`src/rtl/io_write_arbiter_if.sv`:
```
// Shared write-port bundle between the two requesters and the output-port write path.
interface io_write_arbiter_if;
  logic        a_valid;
  logic        a_lock;
  logic [31:0] a_addr;
  logic [31:0] a_data;
  logic        a_ready;
  logic        b_valid;
  logic        b_lock;
  logic [31:0] b_addr;
  logic [31:0] b_data;
  logic        b_ready;
  logic        write_io_enable;
  logic [31:0] io_addr;
  logic [31:0] io_datain;
  logic        grant_b;
  logic        addr_err;

  modport master (
    output a_valid, a_lock, a_addr, a_data,
    output b_valid, b_lock, b_addr, b_data,
    input  a_ready, b_ready,
    input  write_io_enable, io_addr, io_datain, grant_b, addr_err
  );

  modport slave (
    input  a_valid, a_lock, a_addr, a_data,
    input  b_valid, b_lock, b_addr, b_data,
    output a_ready, b_ready,
    output write_io_enable, io_addr, io_datain, grant_b, addr_err
  );
endinterface

```
`src/rtl/io_write_arbiter.sv`:
```
// Round-robin arbiter with burst lock for the output-port write path (requesters A and B).
// Optional write/stall statistics ports are enabled by defining IO_ARB_STATS_EN.
module io_write_arbiter #(
  parameter int unsigned MAX_BURST = 4,
  parameter logic [5:0]  PORT_BASE = 6'b100000
) (
  input  logic       io_clk,
  input  logic       resetn,
  io_write_arbiter_if.slave bus
`ifdef IO_ARB_STATS_EN
  ,
  output logic [15:0] wr_cnt_a,
  output logic [15:0] wr_cnt_b,
  output logic [7:0]  stall_max
`endif
);

  typedef enum logic [1:0] {IDLE, LOCK_A, LOCK_B} state_e;

  localparam logic [3:0] MAX_B   = 4'(MAX_BURST);
  localparam bit         LOCK_OK = (MAX_BURST > 1);

  function automatic logic [3:0] sat_inc4(input logic [3:0] v);
    return (v == 4'hF) ? v : v + 4'd1;
  endfunction

  function automatic logic in_window(input logic [5:0] word_sel);
    logic [6:0] w;
    w = {1'b0, word_sel};
    return (w >= {1'b0, PORT_BASE}) && (w <= ({1'b0, PORT_BASE} + 7'd2));
  endfunction

  state_e      state_q, state_d;
  logic        rr_last_b_q, rr_last_b_d;
  logic [3:0]  burst_cnt_q, burst_cnt_d;
  logic        we_q, we_d;
  logic [31:0] io_addr_q, io_addr_d;
  logic [31:0] io_datain_q, io_datain_d;
  logic        grant_b_q, grant_b_d;
  logic        addr_err_q, addr_err_d;

  logic        gnt_a, gnt_b, idle_eval, legal;
  logic [31:0] sel_addr, sel_data;

  always_comb begin
    gnt_a       = 1'b0;
    gnt_b       = 1'b0;
    idle_eval   = 1'b0;
    state_d     = state_q;
    rr_last_b_d = rr_last_b_q;
    burst_cnt_d = burst_cnt_q;

    case (state_q)
      LOCK_A: begin
        if (bus.a_valid && bus.a_lock) begin
          gnt_a       = 1'b1;
          burst_cnt_d = sat_inc4(burst_cnt_q);
          if (burst_cnt_d >= MAX_B) begin
            state_d     = IDLE;
            rr_last_b_d = 1'b0;
            burst_cnt_d = 4'd0;
          end
        end else begin
          idle_eval = 1'b1;
        end
      end
      LOCK_B: begin
        if (bus.b_valid && bus.b_lock) begin
          gnt_b       = 1'b1;
          burst_cnt_d = sat_inc4(burst_cnt_q);
          if (burst_cnt_d >= MAX_B) begin
            state_d     = IDLE;
            rr_last_b_d = 1'b1;
            burst_cnt_d = 4'd0;
          end
        end else begin
          idle_eval = 1'b1;
        end
      end
      default: idle_eval = 1'b1;
    endcase

    // A lock holder that lets go is treated exactly like IDLE in the same cycle.
    if (idle_eval) begin
      state_d     = IDLE;
      burst_cnt_d = 4'd0;
      if (bus.a_valid && (!bus.b_valid || rr_last_b_q)) begin
        gnt_a = 1'b1;
      end else if (bus.b_valid) begin
        gnt_b = 1'b1;
      end
      if (gnt_a) begin
        rr_last_b_d = 1'b0;
        if (bus.a_lock && LOCK_OK) begin
          state_d     = LOCK_A;
          burst_cnt_d = 4'd1;
        end
      end
      if (gnt_b) begin
        rr_last_b_d = 1'b1;
        if (bus.b_lock && LOCK_OK) begin
          state_d     = LOCK_B;
          burst_cnt_d = 4'd1;
        end
      end
    end
  end

  always_comb begin
    sel_addr    = gnt_b ? bus.b_addr : bus.a_addr;
    sel_data    = gnt_b ? bus.b_data : bus.a_data;
    legal       = in_window(sel_addr[7:2]);
    we_d        = 1'b0;
    addr_err_d  = 1'b0;
    io_addr_d   = io_addr_q;
    io_datain_d = io_datain_q;
    grant_b_d   = grant_b_q;
    if (gnt_a || gnt_b) begin
      we_d        = legal;
      addr_err_d  = !legal;
      io_addr_d   = sel_addr;
      io_datain_d = sel_data;
      grant_b_d   = gnt_b;
    end
  end

  always_ff @(posedge io_clk or negedge resetn) begin
    if (!resetn) begin
      state_q     <= IDLE;
      rr_last_b_q <= 1'b1;
      burst_cnt_q <= 4'd0;
      we_q        <= 1'b0;
      io_addr_q   <= 32'd0;
      io_datain_q <= 32'd0;
      grant_b_q   <= 1'b0;
      addr_err_q  <= 1'b0;
    end else begin
      state_q     <= state_d;
      rr_last_b_q <= rr_last_b_d;
      burst_cnt_q <= burst_cnt_d;
      we_q        <= we_d;
      io_addr_q   <= io_addr_d;
      io_datain_q <= io_datain_d;
      grant_b_q   <= grant_b_d;
      addr_err_q  <= addr_err_d;
    end
  end

  // Ready is combinational but forced low while reset is asserted.
  assign bus.a_ready         = gnt_a && resetn;
  assign bus.b_ready         = gnt_b && resetn;
  assign bus.write_io_enable = we_q;
  assign bus.io_addr         = io_addr_q;
  assign bus.io_datain       = io_datain_q;
  assign bus.grant_b         = grant_b_q;
  assign bus.addr_err        = addr_err_q;

`ifdef IO_ARB_STATS_EN
  logic [15:0] wr_cnt_a_q, wr_cnt_a_d;
  logic [15:0] wr_cnt_b_q, wr_cnt_b_d;
  logic [7:0]  run_a_q, run_a_d;
  logic [7:0]  run_b_q, run_b_d;
  logic [7:0]  stall_max_q, stall_max_d;

  function automatic logic [7:0] sat_inc8(input logic [7:0] v);
    return (v == 8'hFF) ? v : v + 8'd1;
  endfunction

  always_comb begin
    wr_cnt_a_d  = wr_cnt_a_q;
    wr_cnt_b_d  = wr_cnt_b_q;
    if (bus.a_ready && legal) wr_cnt_a_d = wr_cnt_a_q + 16'd1;
    if (bus.b_ready && legal) wr_cnt_b_d = wr_cnt_b_q + 16'd1;
    run_a_d     = (bus.a_valid && !bus.a_ready) ? sat_inc8(run_a_q) : 8'd0;
    run_b_d     = (bus.b_valid && !bus.b_ready) ? sat_inc8(run_b_q) : 8'd0;
    stall_max_d = stall_max_q;
    if (run_a_d > stall_max_d) stall_max_d = run_a_d;
    if (run_b_d > stall_max_d) stall_max_d = run_b_d;
  end

  always_ff @(posedge io_clk or negedge resetn) begin
    if (!resetn) begin
      wr_cnt_a_q  <= 16'd0;
      wr_cnt_b_q  <= 16'd0;
      run_a_q     <= 8'd0;
      run_b_q     <= 8'd0;
      stall_max_q <= 8'd0;
    end else begin
      wr_cnt_a_q  <= wr_cnt_a_d;
      wr_cnt_b_q  <= wr_cnt_b_d;
      run_a_q     <= run_a_d;
      run_b_q     <= run_b_d;
      stall_max_q <= stall_max_d;
    end
  end

  assign wr_cnt_a  = wr_cnt_a_q;
  assign wr_cnt_b  = wr_cnt_b_q;
  assign stall_max = stall_max_q;
`endif

endmodule

```
`src/flat_wrapper.sv`:
```
// flat-port wrapper written by rule: the top's interface ports become plain ports
module io_write_arbiter_flat 
#(
  parameter int unsigned MAX_BURST = 4,
  parameter logic [5:0]  PORT_BASE = 6'b100000
)
  (io_clk, resetn, bus_a_valid, bus_a_lock, bus_a_addr, bus_a_data, bus_b_valid, bus_b_lock, bus_b_addr, bus_b_data, bus_a_ready, bus_b_ready, bus_write_io_enable, bus_io_addr, bus_io_datain, bus_grant_b, bus_addr_err);
  io_write_arbiter_if bus_i ();
  input  logic io_clk;
  input  logic resetn;
  input wire logic [$bits(bus_i.a_valid)-1:0] bus_a_valid;
  input wire logic [$bits(bus_i.a_lock)-1:0] bus_a_lock;
  input wire logic [$bits(bus_i.a_addr)-1:0] bus_a_addr;
  input wire logic [$bits(bus_i.a_data)-1:0] bus_a_data;
  input wire logic [$bits(bus_i.b_valid)-1:0] bus_b_valid;
  input wire logic [$bits(bus_i.b_lock)-1:0] bus_b_lock;
  input wire logic [$bits(bus_i.b_addr)-1:0] bus_b_addr;
  input wire logic [$bits(bus_i.b_data)-1:0] bus_b_data;
  output wire logic [$bits(bus_i.a_ready)-1:0] bus_a_ready;
  output wire logic [$bits(bus_i.b_ready)-1:0] bus_b_ready;
  output wire logic [$bits(bus_i.write_io_enable)-1:0] bus_write_io_enable;
  output wire logic [$bits(bus_i.io_addr)-1:0] bus_io_addr;
  output wire logic [$bits(bus_i.io_datain)-1:0] bus_io_datain;
  output wire logic [$bits(bus_i.grant_b)-1:0] bus_grant_b;
  output wire logic [$bits(bus_i.addr_err)-1:0] bus_addr_err;
  assign bus_i.a_valid = bus_a_valid;
  assign bus_i.a_lock = bus_a_lock;
  assign bus_i.a_addr = bus_a_addr;
  assign bus_i.a_data = bus_a_data;
  assign bus_i.b_valid = bus_b_valid;
  assign bus_i.b_lock = bus_b_lock;
  assign bus_i.b_addr = bus_b_addr;
  assign bus_i.b_data = bus_b_data;
  assign bus_a_ready = bus_i.a_ready;
  assign bus_b_ready = bus_i.b_ready;
  assign bus_write_io_enable = bus_i.write_io_enable;
  assign bus_io_addr = bus_i.io_addr;
  assign bus_io_datain = bus_i.io_datain;
  assign bus_grant_b = bus_i.grant_b;
  assign bus_addr_err = bus_i.addr_err;
  io_write_arbiter #(.MAX_BURST(MAX_BURST), .PORT_BASE(PORT_BASE)) u_core (.io_clk(io_clk), .resetn(resetn), .bus(bus_i));
endmodule
```
`config.mk`:
```
export PLATFORM = asap7
export DESIGN_NAME = io_write_arbiter_flat
export DESIGN_NICKNAME = d
export VERILOG_FILES = /design/src/rtl/io_write_arbiter_if.sv /design/src/rtl/io_write_arbiter.sv /design/src/flat_wrapper.sv
export SDC_FILE = /design/constraint.sdc
export NUM_CORES = 1
export LEC_CHECK = 0
export BUFFER_PORTS_ARGS = -buffer_cell BUFx2_ASAP7_75t_R
export CELL_PAD_IN_SITES_DETAIL_PLACEMENT = 1
export CELL_PAD_IN_SITES_GLOBAL_PLACEMENT = 1
export CORE_MARGIN = 2
export CORE_UTILIZATION = 38
export CORNER = BC
export CTS_BUF_LIST = BUFx16f_ASAP7_75t_R
export DETAILED_ROUTE_END_ITERATION = 7
export GPL_TIMING_DRIVEN = 0
export PLACE_DENSITY = 0.83
export RECOVER_POWER = 50
export SYNTH_ARGS = -nofsm -noshare
export SYNTH_HDL_FRONTEND = slang
export SYNTH_SLANG_ARGS = --single-unit
```
`constraint.sdc`:
```
# times in ps, capacitances in fF
create_clock -name io_clk -period 259 [get_ports io_clk]
set_clock_uncertainty 20 [all_clocks]
set_input_delay 51.8 -clock io_clk [delete_from_list [all_inputs] [get_ports io_clk]]
set_output_delay 51.8 -clock io_clk [all_outputs]
set_load 1 [all_outputs]
```
; ---- Word-level counts from Yosys, hierarchy flattened
; Cells that the tools add are included.
[word_totals]
register_bits = 74
wordCells = 74
out_inout_bits = 69
inputBits = 134
[op_classes]
muxes = 45
n_lt_le_gt_ge = 3
reduce_logical = 12
eq_ne = 5
add_sub_neg = 1
[op_table]
columns = cell, n
row1 = $mux 32, 2
row2 = $mux 4, 8
row3 = $mux 1, 24
row4 = $mux 2, 7
row5 = $pmux 4 s2, 1
row6 = $ge 6x6->1 const B, 1
row7 = $le 6x6->1 const B, 1
row8 = $logic_and 1x1->1, 6
row9 = $ne 3x1->1 const B, 2
row10 = $add 4x1->4 const B, 1
row11 = $eq 4x4->1 const B, 1
row12 = $ge 4x3->1 const B, 1
row13 = $pmux 1 s2, 2
row14 = $pmux 2 s2, 1
row15 = $reduce_and 3->1, 1
row16 = $reduce_bool 3->1, 1
row17 = $eq 2x1->1 const B, 1
row18 = $eq 2x2->1 const B, 1
row19 = $logic_not 1->1, 2
row20 = $logic_or 1x1->1, 2

; ---- Longest topological paths before layout
; Gate-level depths: netlist (run 1).
[depth]
word_depth = 12
mapped_depth = 7
ltp_nobuf = 5

; ---- Least setup slack after synthesis (run 1)
; OpenSTA, ideal clock, no wires.
[synth_timing]
path_type = flip-flop to output port
start = reg u_core.state_q[1]
end = out bus_b_ready
arrival_time_ps = 158.6
path_stages_with_launch = 7
required_time_ps = 187.2
path_buffers = 2
slack_ps = 28.6
path_cell_list = DFFASRHQNx1 -> INVx2 -> AND4x2 -> AO21x1 -> BUFx3 -> BUFx3 -> AND2x2
[synth_via]
elab_chain_cells = 7
elab_cells_between_ends = 9
cone_classes = 2 x eq/ne / 6 x mux / 1 x reduce/logical
[synth_lines]
columns = item, line_no
row1 = start: declaration, io_write_arbiter.sv:33  ; state_e state_q, state_d;
row2 = start signal: assignment, io_write_arbiter.sv:138  ; state_q <= state_d;
row3 = $eq 2x2->1, io_write_arbiter.sv:53  ; case (state_q)
row4 = $mux 1, io_write_arbiter.sv:53
row5 = $mux 1, io_write_arbiter.sv:89  ; end else if (bus.b_valid) begin
row6 = $mux 1, io_write_arbiter.sv:87  ; if (bus.a_valid && (!bus.b_valid || rr_last_b_q)) begin
row7 = $mux 1, io_write_arbiter.sv:84  ; if (idle_eval) begin
row8 = $mux 1 *, io_write_arbiter.sv:84
row9 = $logic_and 1x1->1 *, io_write_arbiter.sv:151  ; assign bus.b_ready = gnt_b && resetn;
row10 = end: declaration, flat_wrapper.sv:20  ; output wire logic [$bits(bus_i.b_ready)-1:0] bus_b_ready;
; Every way passes the cells marked *; elsewhere a longest branch is shown, timed or not. The select of a mux whose other input is x is not followed.

; ---- Worst setup path after layout (run 1)
; Same ends and word-level chain as after synthesis.

==> results of run 1 <==
-- through the flow --
| step | cell area, sq um | hold slack [ps] |
|---|---|---|
| after CTS | 87.6 | 5.68 |
| after detailed placement | 84.0 | 28.9 |
| final | 87.6 | 7.44 |
| after floorplan | 66.5 | 6.01 |
| after global routing | 87.6 | 7.25 |
| after global placement | 84.0 | 28.1 |
-- worst paths after layout --
kind                                            to  slack (ps)                from
min reg2reg                     u_core.bus.grant_b          30  u_core.bus.grant_b
min                         u_core.bus.io_addr[31]           7      bus_b_addr[31]
max reg2reg                u_core.bus.io_datain[5]          21   u_core.state_q[1]
max in group asynchronous       u_core.rr_last_b_q         132              resetn
min in group asynchronous    u_core.burst_cnt_q[0]          20              resetn
max                                    bus_b_ready           5   u_core.state_q[1]
-- power groups by stage --
stage,clock network [uW],registers (uW),logic (uW)
6_report,501,503,673
5_1_grt,519,507,708
4_1_cts,505,504,679
3_5_place_dp,0,510,669
3_3_place_gp,0,509,660
2_1_floorplan,0,505,460
-- Yosys cell counts --
library cell and instances:
OR4x1 1, BUFx6f 6, AOI21x1 2, AOI211x1 4
BUFx3 11, OA21x2 2, OAI21x1 3, OA211x2 65
AO21x1 85, TIEHIx1 1, OA22x2 2, BUFx5 5
XOR2x2 1, AND2x2 66, DFFASRHQNx1 72, NOR2x1 3
AND4x2 2, INVx2 1, BUFx2 19, INVx1 76
NAND2x2 1, OR2x2 1, OR3x2 1, OR3x1 1
BUFx4f 1, AO22x1 1, AO21x2 46, OR5x1 1
AND3x1 1
-- cells by family after synthesis --
family,after synthesis,synth area share
compound gates,210,0.341
buf+inv,119,0.115
other cells,1,0.000690
flops,72,0.430
xor+xnor,1,0.00253
simple gates,78,0.110
-- per-layer routing --
layer / track usage / routed length, microns / vias up
M7: 0 / 0 / -
M6: 0 / 0 / 0
M5: 0.0546 / 209 / 4
M4: 0.0467 / 266 / 144
M3: 0.169 / 946 / 430
M2: 0.178 / 737 / 3100
M1: - / - / 2123
-- area by class of cell --
| type | count | area [sq um] |
|---|---|---|
| clock inverter | 6 | 0.292 |
| inverter | 77 | 3.38 |
| tap | 94 | 2.74 |
| fill | 1257 | 75.5 |
| timing repair buffer | 207 | 15.2 |
| multi-input combinational | 289 | 28.8 |
| tie | 72 | 3.15 |
| sequential | 72 | 27.3 |
| buffer | 41 | 3.92 |
| clock buffer | 9 | 2.89 |
-- timing repair --
action / in CTS / in global routing
hold buffers: 0 / 0
endpoints found under the setup margin: 2 / 1
setup buffers: 5 / 0
resized for setup: 5 / 1
pin swaps: 1 / 2
-- flip-flops by register name, summed over array words and instances, names as in the netlist --
name,flops
u_core.burst_cnt_q,2
u_core.bus.addr_err,1
u_core.bus.io_addr,32
u_core.rr_last_b_q,1
u_core.bus.write_io_enable,1
u_core.bus.grant_b,1
u_core.bus.io_datain,32
u_core.state_q,2
-- critical path: cells and delay by family (launching register included) --
kind                   cells  cell delay, ps
flip-flops                 1              46
AO/OA/AOI/OAI              1              19
AND/OR/NAND/NOR            2              43
buffers and inverters      3              35
==> results.md, run 1 <==
* Status: finished, final reports clean
* Mean post-synth cell area at 0.132 sq um
* Lkg Pwr at 0.0458 uW
* Max FO, Critical Path at 4
* Relative slew slack at 0.396
* Final core occ at 0.537
* Internal Power at 1180 uW
* DRT Wirelength at 2160 microns
* Type of the worst setup path: register to output pin
* Clock Power Share at 0.299
* Final worst-path cycle share at 0.979
* Sequential area share after synthesis at 0.430
* Vias per cell at 6.69
* Syn-to-layout area delta at 38.2%
* Io pins at 203
* Worst path required time at 187 ps
* Pre-CTS setup slack at -27.0 ps
* Yosys top cell by area: DFFASRHQNx1
* Top post-synthesis cells by area: DFFASRHQNx1, OA211x2, AO21x1
* Seq cells post-synth at 72
* Comb pwr share at 0.401
* Most common cell after layout, fill and taps aside: BUFx2
* Most frequent cells in the layout: BUFx2, AO21x1, INVx1
* Worst EP arrival at 182 ps
* Final Critical Period at 254 ps
* Routability congestion estimate at 0.573
* Clock root cell: BUFx16f
* Num CTS Buffers at 9
* RSZ-0062 raised after global routing: false
* Routed vias at 5801
* Largest net degree at the start of global routing at 75
* MaxCap Viol Count at 0
* Total global routing overflow at 0
* Reg clk slew, reported paths at 8 ps
* Max stage delay on crit path at 46 ps
* Die area at 286 sq um
* Residual DRC count at 0
* Initial Util at 0.389
* YS warnings at 1
* Core footprint at 163 sq um
* CP cell instances: INVx2 -> OR3x2 -> AO21x1 -> BUFx6f -> AND2x2 -> BUFx3
* Drt wl/cell at 2.49 microns
* Sw power at 501 uW
* Setup TNS at 0 ps
* HP Class: input port to register
* Fmax at 3940 MHz
* Sw frac at 0.299
* Cells after Synth at 481
* Longest Clk Path Bufs at 2
* Post-Layout Cell Count at 867
* Setup crit start kind: register
* Fin worst setup slack at 5.36 ps
* Final hold vios at 0
* Crit path max-delay cell type: DFFASRHQNx1
* Die width at 16.9 microns
* Total power at 1680 uW
* Cell area power density at 19100 nW/um^2
* Sequential fraction of design power at 0.300
* Fraction of layout cells with a size suffix above 1 at 0.578
* Antenna-violating nets left at 0
* Worst-Margin Slew at 193 ps
* Final setup violation count at 0
* Post-synth cell types at 29
* Die height at 16.9 microns
* Site row count at 47
* Post-DP HPWL at 1680 microns
* Worst IR Drop VDD at 0.00490 V
* Final max-slew violation count at 0
* Starting DRT DRC Count at 138
* I/O Buffers at 202
* Synth Cell Area at 63.4 sq um
* Share of the synthesized area in the top cell type at 0.430
* Number of global-route vias before repair at 5723
* WHS Path Cells at 2
* First-pass GRT wire length at 3230 microns
* CTS tree: done
* Clock Sinks at 72
* CP endpoint kind: output pin
* ANT cells at 0
* First-pass iteration count of the detailed router at 3
* NumNets Final at 903
* CTS H-tree depth at 3
* Worst skew pair latency at 38 ps
* R2R depth at 8
* Cells after DPL at 848
* Total track usage at 0.0907
Power figures use the tool's default switching activity.
==> run 2, diff against run 1 <==
--- a/config.mk
+++ b/config.mk
@@ -10,2 +10,3 @@
 export CELL_PAD_IN_SITES_GLOBAL_PLACEMENT = 1
+export CORE_ASPECT_RATIO = 1.2
 export CORE_MARGIN = 2
--- a/constraint.sdc
+++ b/constraint.sdc
@@ -5,2 +5,2 @@
 set_output_delay 51.8 -clock io_clk [all_outputs]
-set_load 1 [all_outputs]
+set_load 0.5 [all_outputs]
==> run 2 against run 1 <==
  * Design area up 0.17%
  * Register-to-register slack better by 4 ps
  * Utilization up 0.67 points
  * Combinational power down 2%
  * Wire length up 0.42%
  * Critical path type unchanged
  * Fmax up 1.0%
  * Flip-flop and latch count unchanged
  * Final cell count up 0.69%
  * Global-route usage down 0.091 points
  * Via count down 1.3%
==> results.md, run 2 (synthesized netlist as in run 1, its figures left out) <==
* Reg2reg start: u_core.state_q[1]
* Worst IR Drop VDD at 0.00682 V
* Hold_ws at 8.42 ps
* Status: finished, final reports clean
* Worst skew pair latency at 37 ps
* Die width at 15.8 microns
* DRT Wirelength at 2170 microns
* Critical Path Start: u_core.state_q[1]
* Fmax at 3980 MHz
* Core footprint at 161 sq um
* WHS Path Cells at 2
* Post-DP HPWL at 1720 microns
* Routability congestion estimate at 0.578
* Final setup violation count at 0
* Lkg Pwr at 0.0458 uW
* Worst-Margin Slew at 160 ps
* First-pass GRT wire length at 3190 microns
* Final worst-path cycle share at 0.970
* Setup crit start kind: register
* Hold EP: u_core.bus.io_datain[19]
* Worst path required time at 187 ps
* Final hold vios at 0
* Fin worst setup slack at 7.87 ps
* Max FO, Critical Path at 4
* Most Used Layer, Global Route: M3
* Clock Sinks at 72
* Syn-to-layout area delta at 38.4%
* Site row count at 51
* GRT M3 Usage at 0.178
* Starting DRT DRC Count at 137
* Longest Clk Path Bufs at 2
* R2R Path End: u_core.bus.io_datain[7]
* Layout filler cell count at 1225
* ANT cells at 0
* Most frequent cells in the layout: BUFx2, AO21x1, INVx1
* Largest net degree at the start of global routing at 75
* Reg2reg setup slack at 25 ps
* GRT M4 Usage at 0.0496
* Worst EP arrival at 179 ps
* Vias per cell at 6.56
* MaxCap Viol Count at 0
* Clock root cell: BUFx16f
* CTS H-tree depth at 3
* Type of the worst setup path: register to output pin
* Final max-slew violation count at 0
* Io pins at 203
* Pre-CTS setup slack at -29.8 ps
* RSZ-0062 raised after global routing: false
* NumNets Final at 903
* Reg clk slew, reported paths at 9 ps
* Drt wl/cell at 2.48 microns
* CTS tree: done
* Num CTS Buffers at 9
* M2 Track Usage GR at 0.167
* Number of global-route vias before repair at 5733
* Relative slew slack at 0.501
* I/O Buffers at 202
* Die height at 18.2 microns
* Total power at 1660 uW
* Total global routing overflow at 0
* Die area at 287 sq um
* Cell area power density at 18900 nW/um^2
* Fraction of layout cells with a size suffix above 1 at 0.580
* Worst hold start: bus_b_data[19]
* Residual DRC count at 0
* Antenna-violating nets left at 0
* R2R depth at 8
* CP endpoint kind: output pin
* Initial Util at 0.393
* HP Class: input port to register
* Total track usage at 0.0898
* Final Critical Period at 251 ps
* Routed vias at 5728
* Most common cell after layout, fill and taps aside: BUFx2
* First-pass iteration count of the detailed router at 3
## run 2: layer usage
| layer | wire length [microns] | part of all wire |
|---|---|---|
| M6 | 0 | 0 |
| M3 | 1000 | 0.46 |
| M2 | 698 | 0.32 |
| M5 | 178 | 0.082 |
| M7 | 0 | 0 |
| M4 | 289 | 0.13 |
## run 2: power breakdown
part           switching [uW]  total [uW]  internal (uW)
combinational             274         657            383
sequential               31.8         504            472
clock                     179         497            319
## run 2: per-stage QoR
step,setup TNS (ps),std cells,instance area (sq um),utilization
5_1_grt,0,873,87.8,0.544
3_3_place_gp,-52.2,856,84.2,0.522
2_1_floorplan,0,552,66.5,-
3_5_place_dp,-59.5,856,84.2,0.522
6_report,0,873,87.8,0.544
4_1_cts,0,872,87.7,0.543
## run 2: repair_timing
item | CTS | global route
resized for setup | 5 | 1
hold buffers | 0 | 0
setup buffers | 4 | 1
endpoints found under the setup margin | 2 | 2
pin swaps | 0 | 1
## run 2: how the worst max path moves through the flow
stage / end / depth (start not counted)
2_1_floorplan: bus_b_ready / 6
3_3_place_gp: bus_b_ready / 3
3_5_place_dp: bus_b_ready / 3
4_1_cts: bus_a_ready / 6
5_1_grt: bus_b_ready / 6
6_report: bus_b_ready / 6
## run 2: final cells by class
| type | count | area, sq um | share of cell area |
|---|---|---|---|
| tap | 102 | 2.97 | 0.0339 |
| tie | 72 | 3.15 | 0.0359 |
| clock inverter | 4 | 0.204 | 0.00233 |
| buffer | 41 | 3.92 | 0.0447 |
| multi-input combinational | 289 | 28.8 | 0.328 |
| sequential | 72 | 27.3 | 0.311 |
| clock buffer | 9 | 2.89 | 0.0329 |
| inverter | 77 | 3.38 | 0.0385 |
| timing repair buffer | 207 | 15.2 | 0.173 |
## run 2: worst max-delay path: stages (launching register included)
cell and delay, ps:
DFFASRHQNx1 45, INVx2 7, OR3x2 30, AO21x1 20
BUFx6f 13, AND2x2 13, BUFx2 14
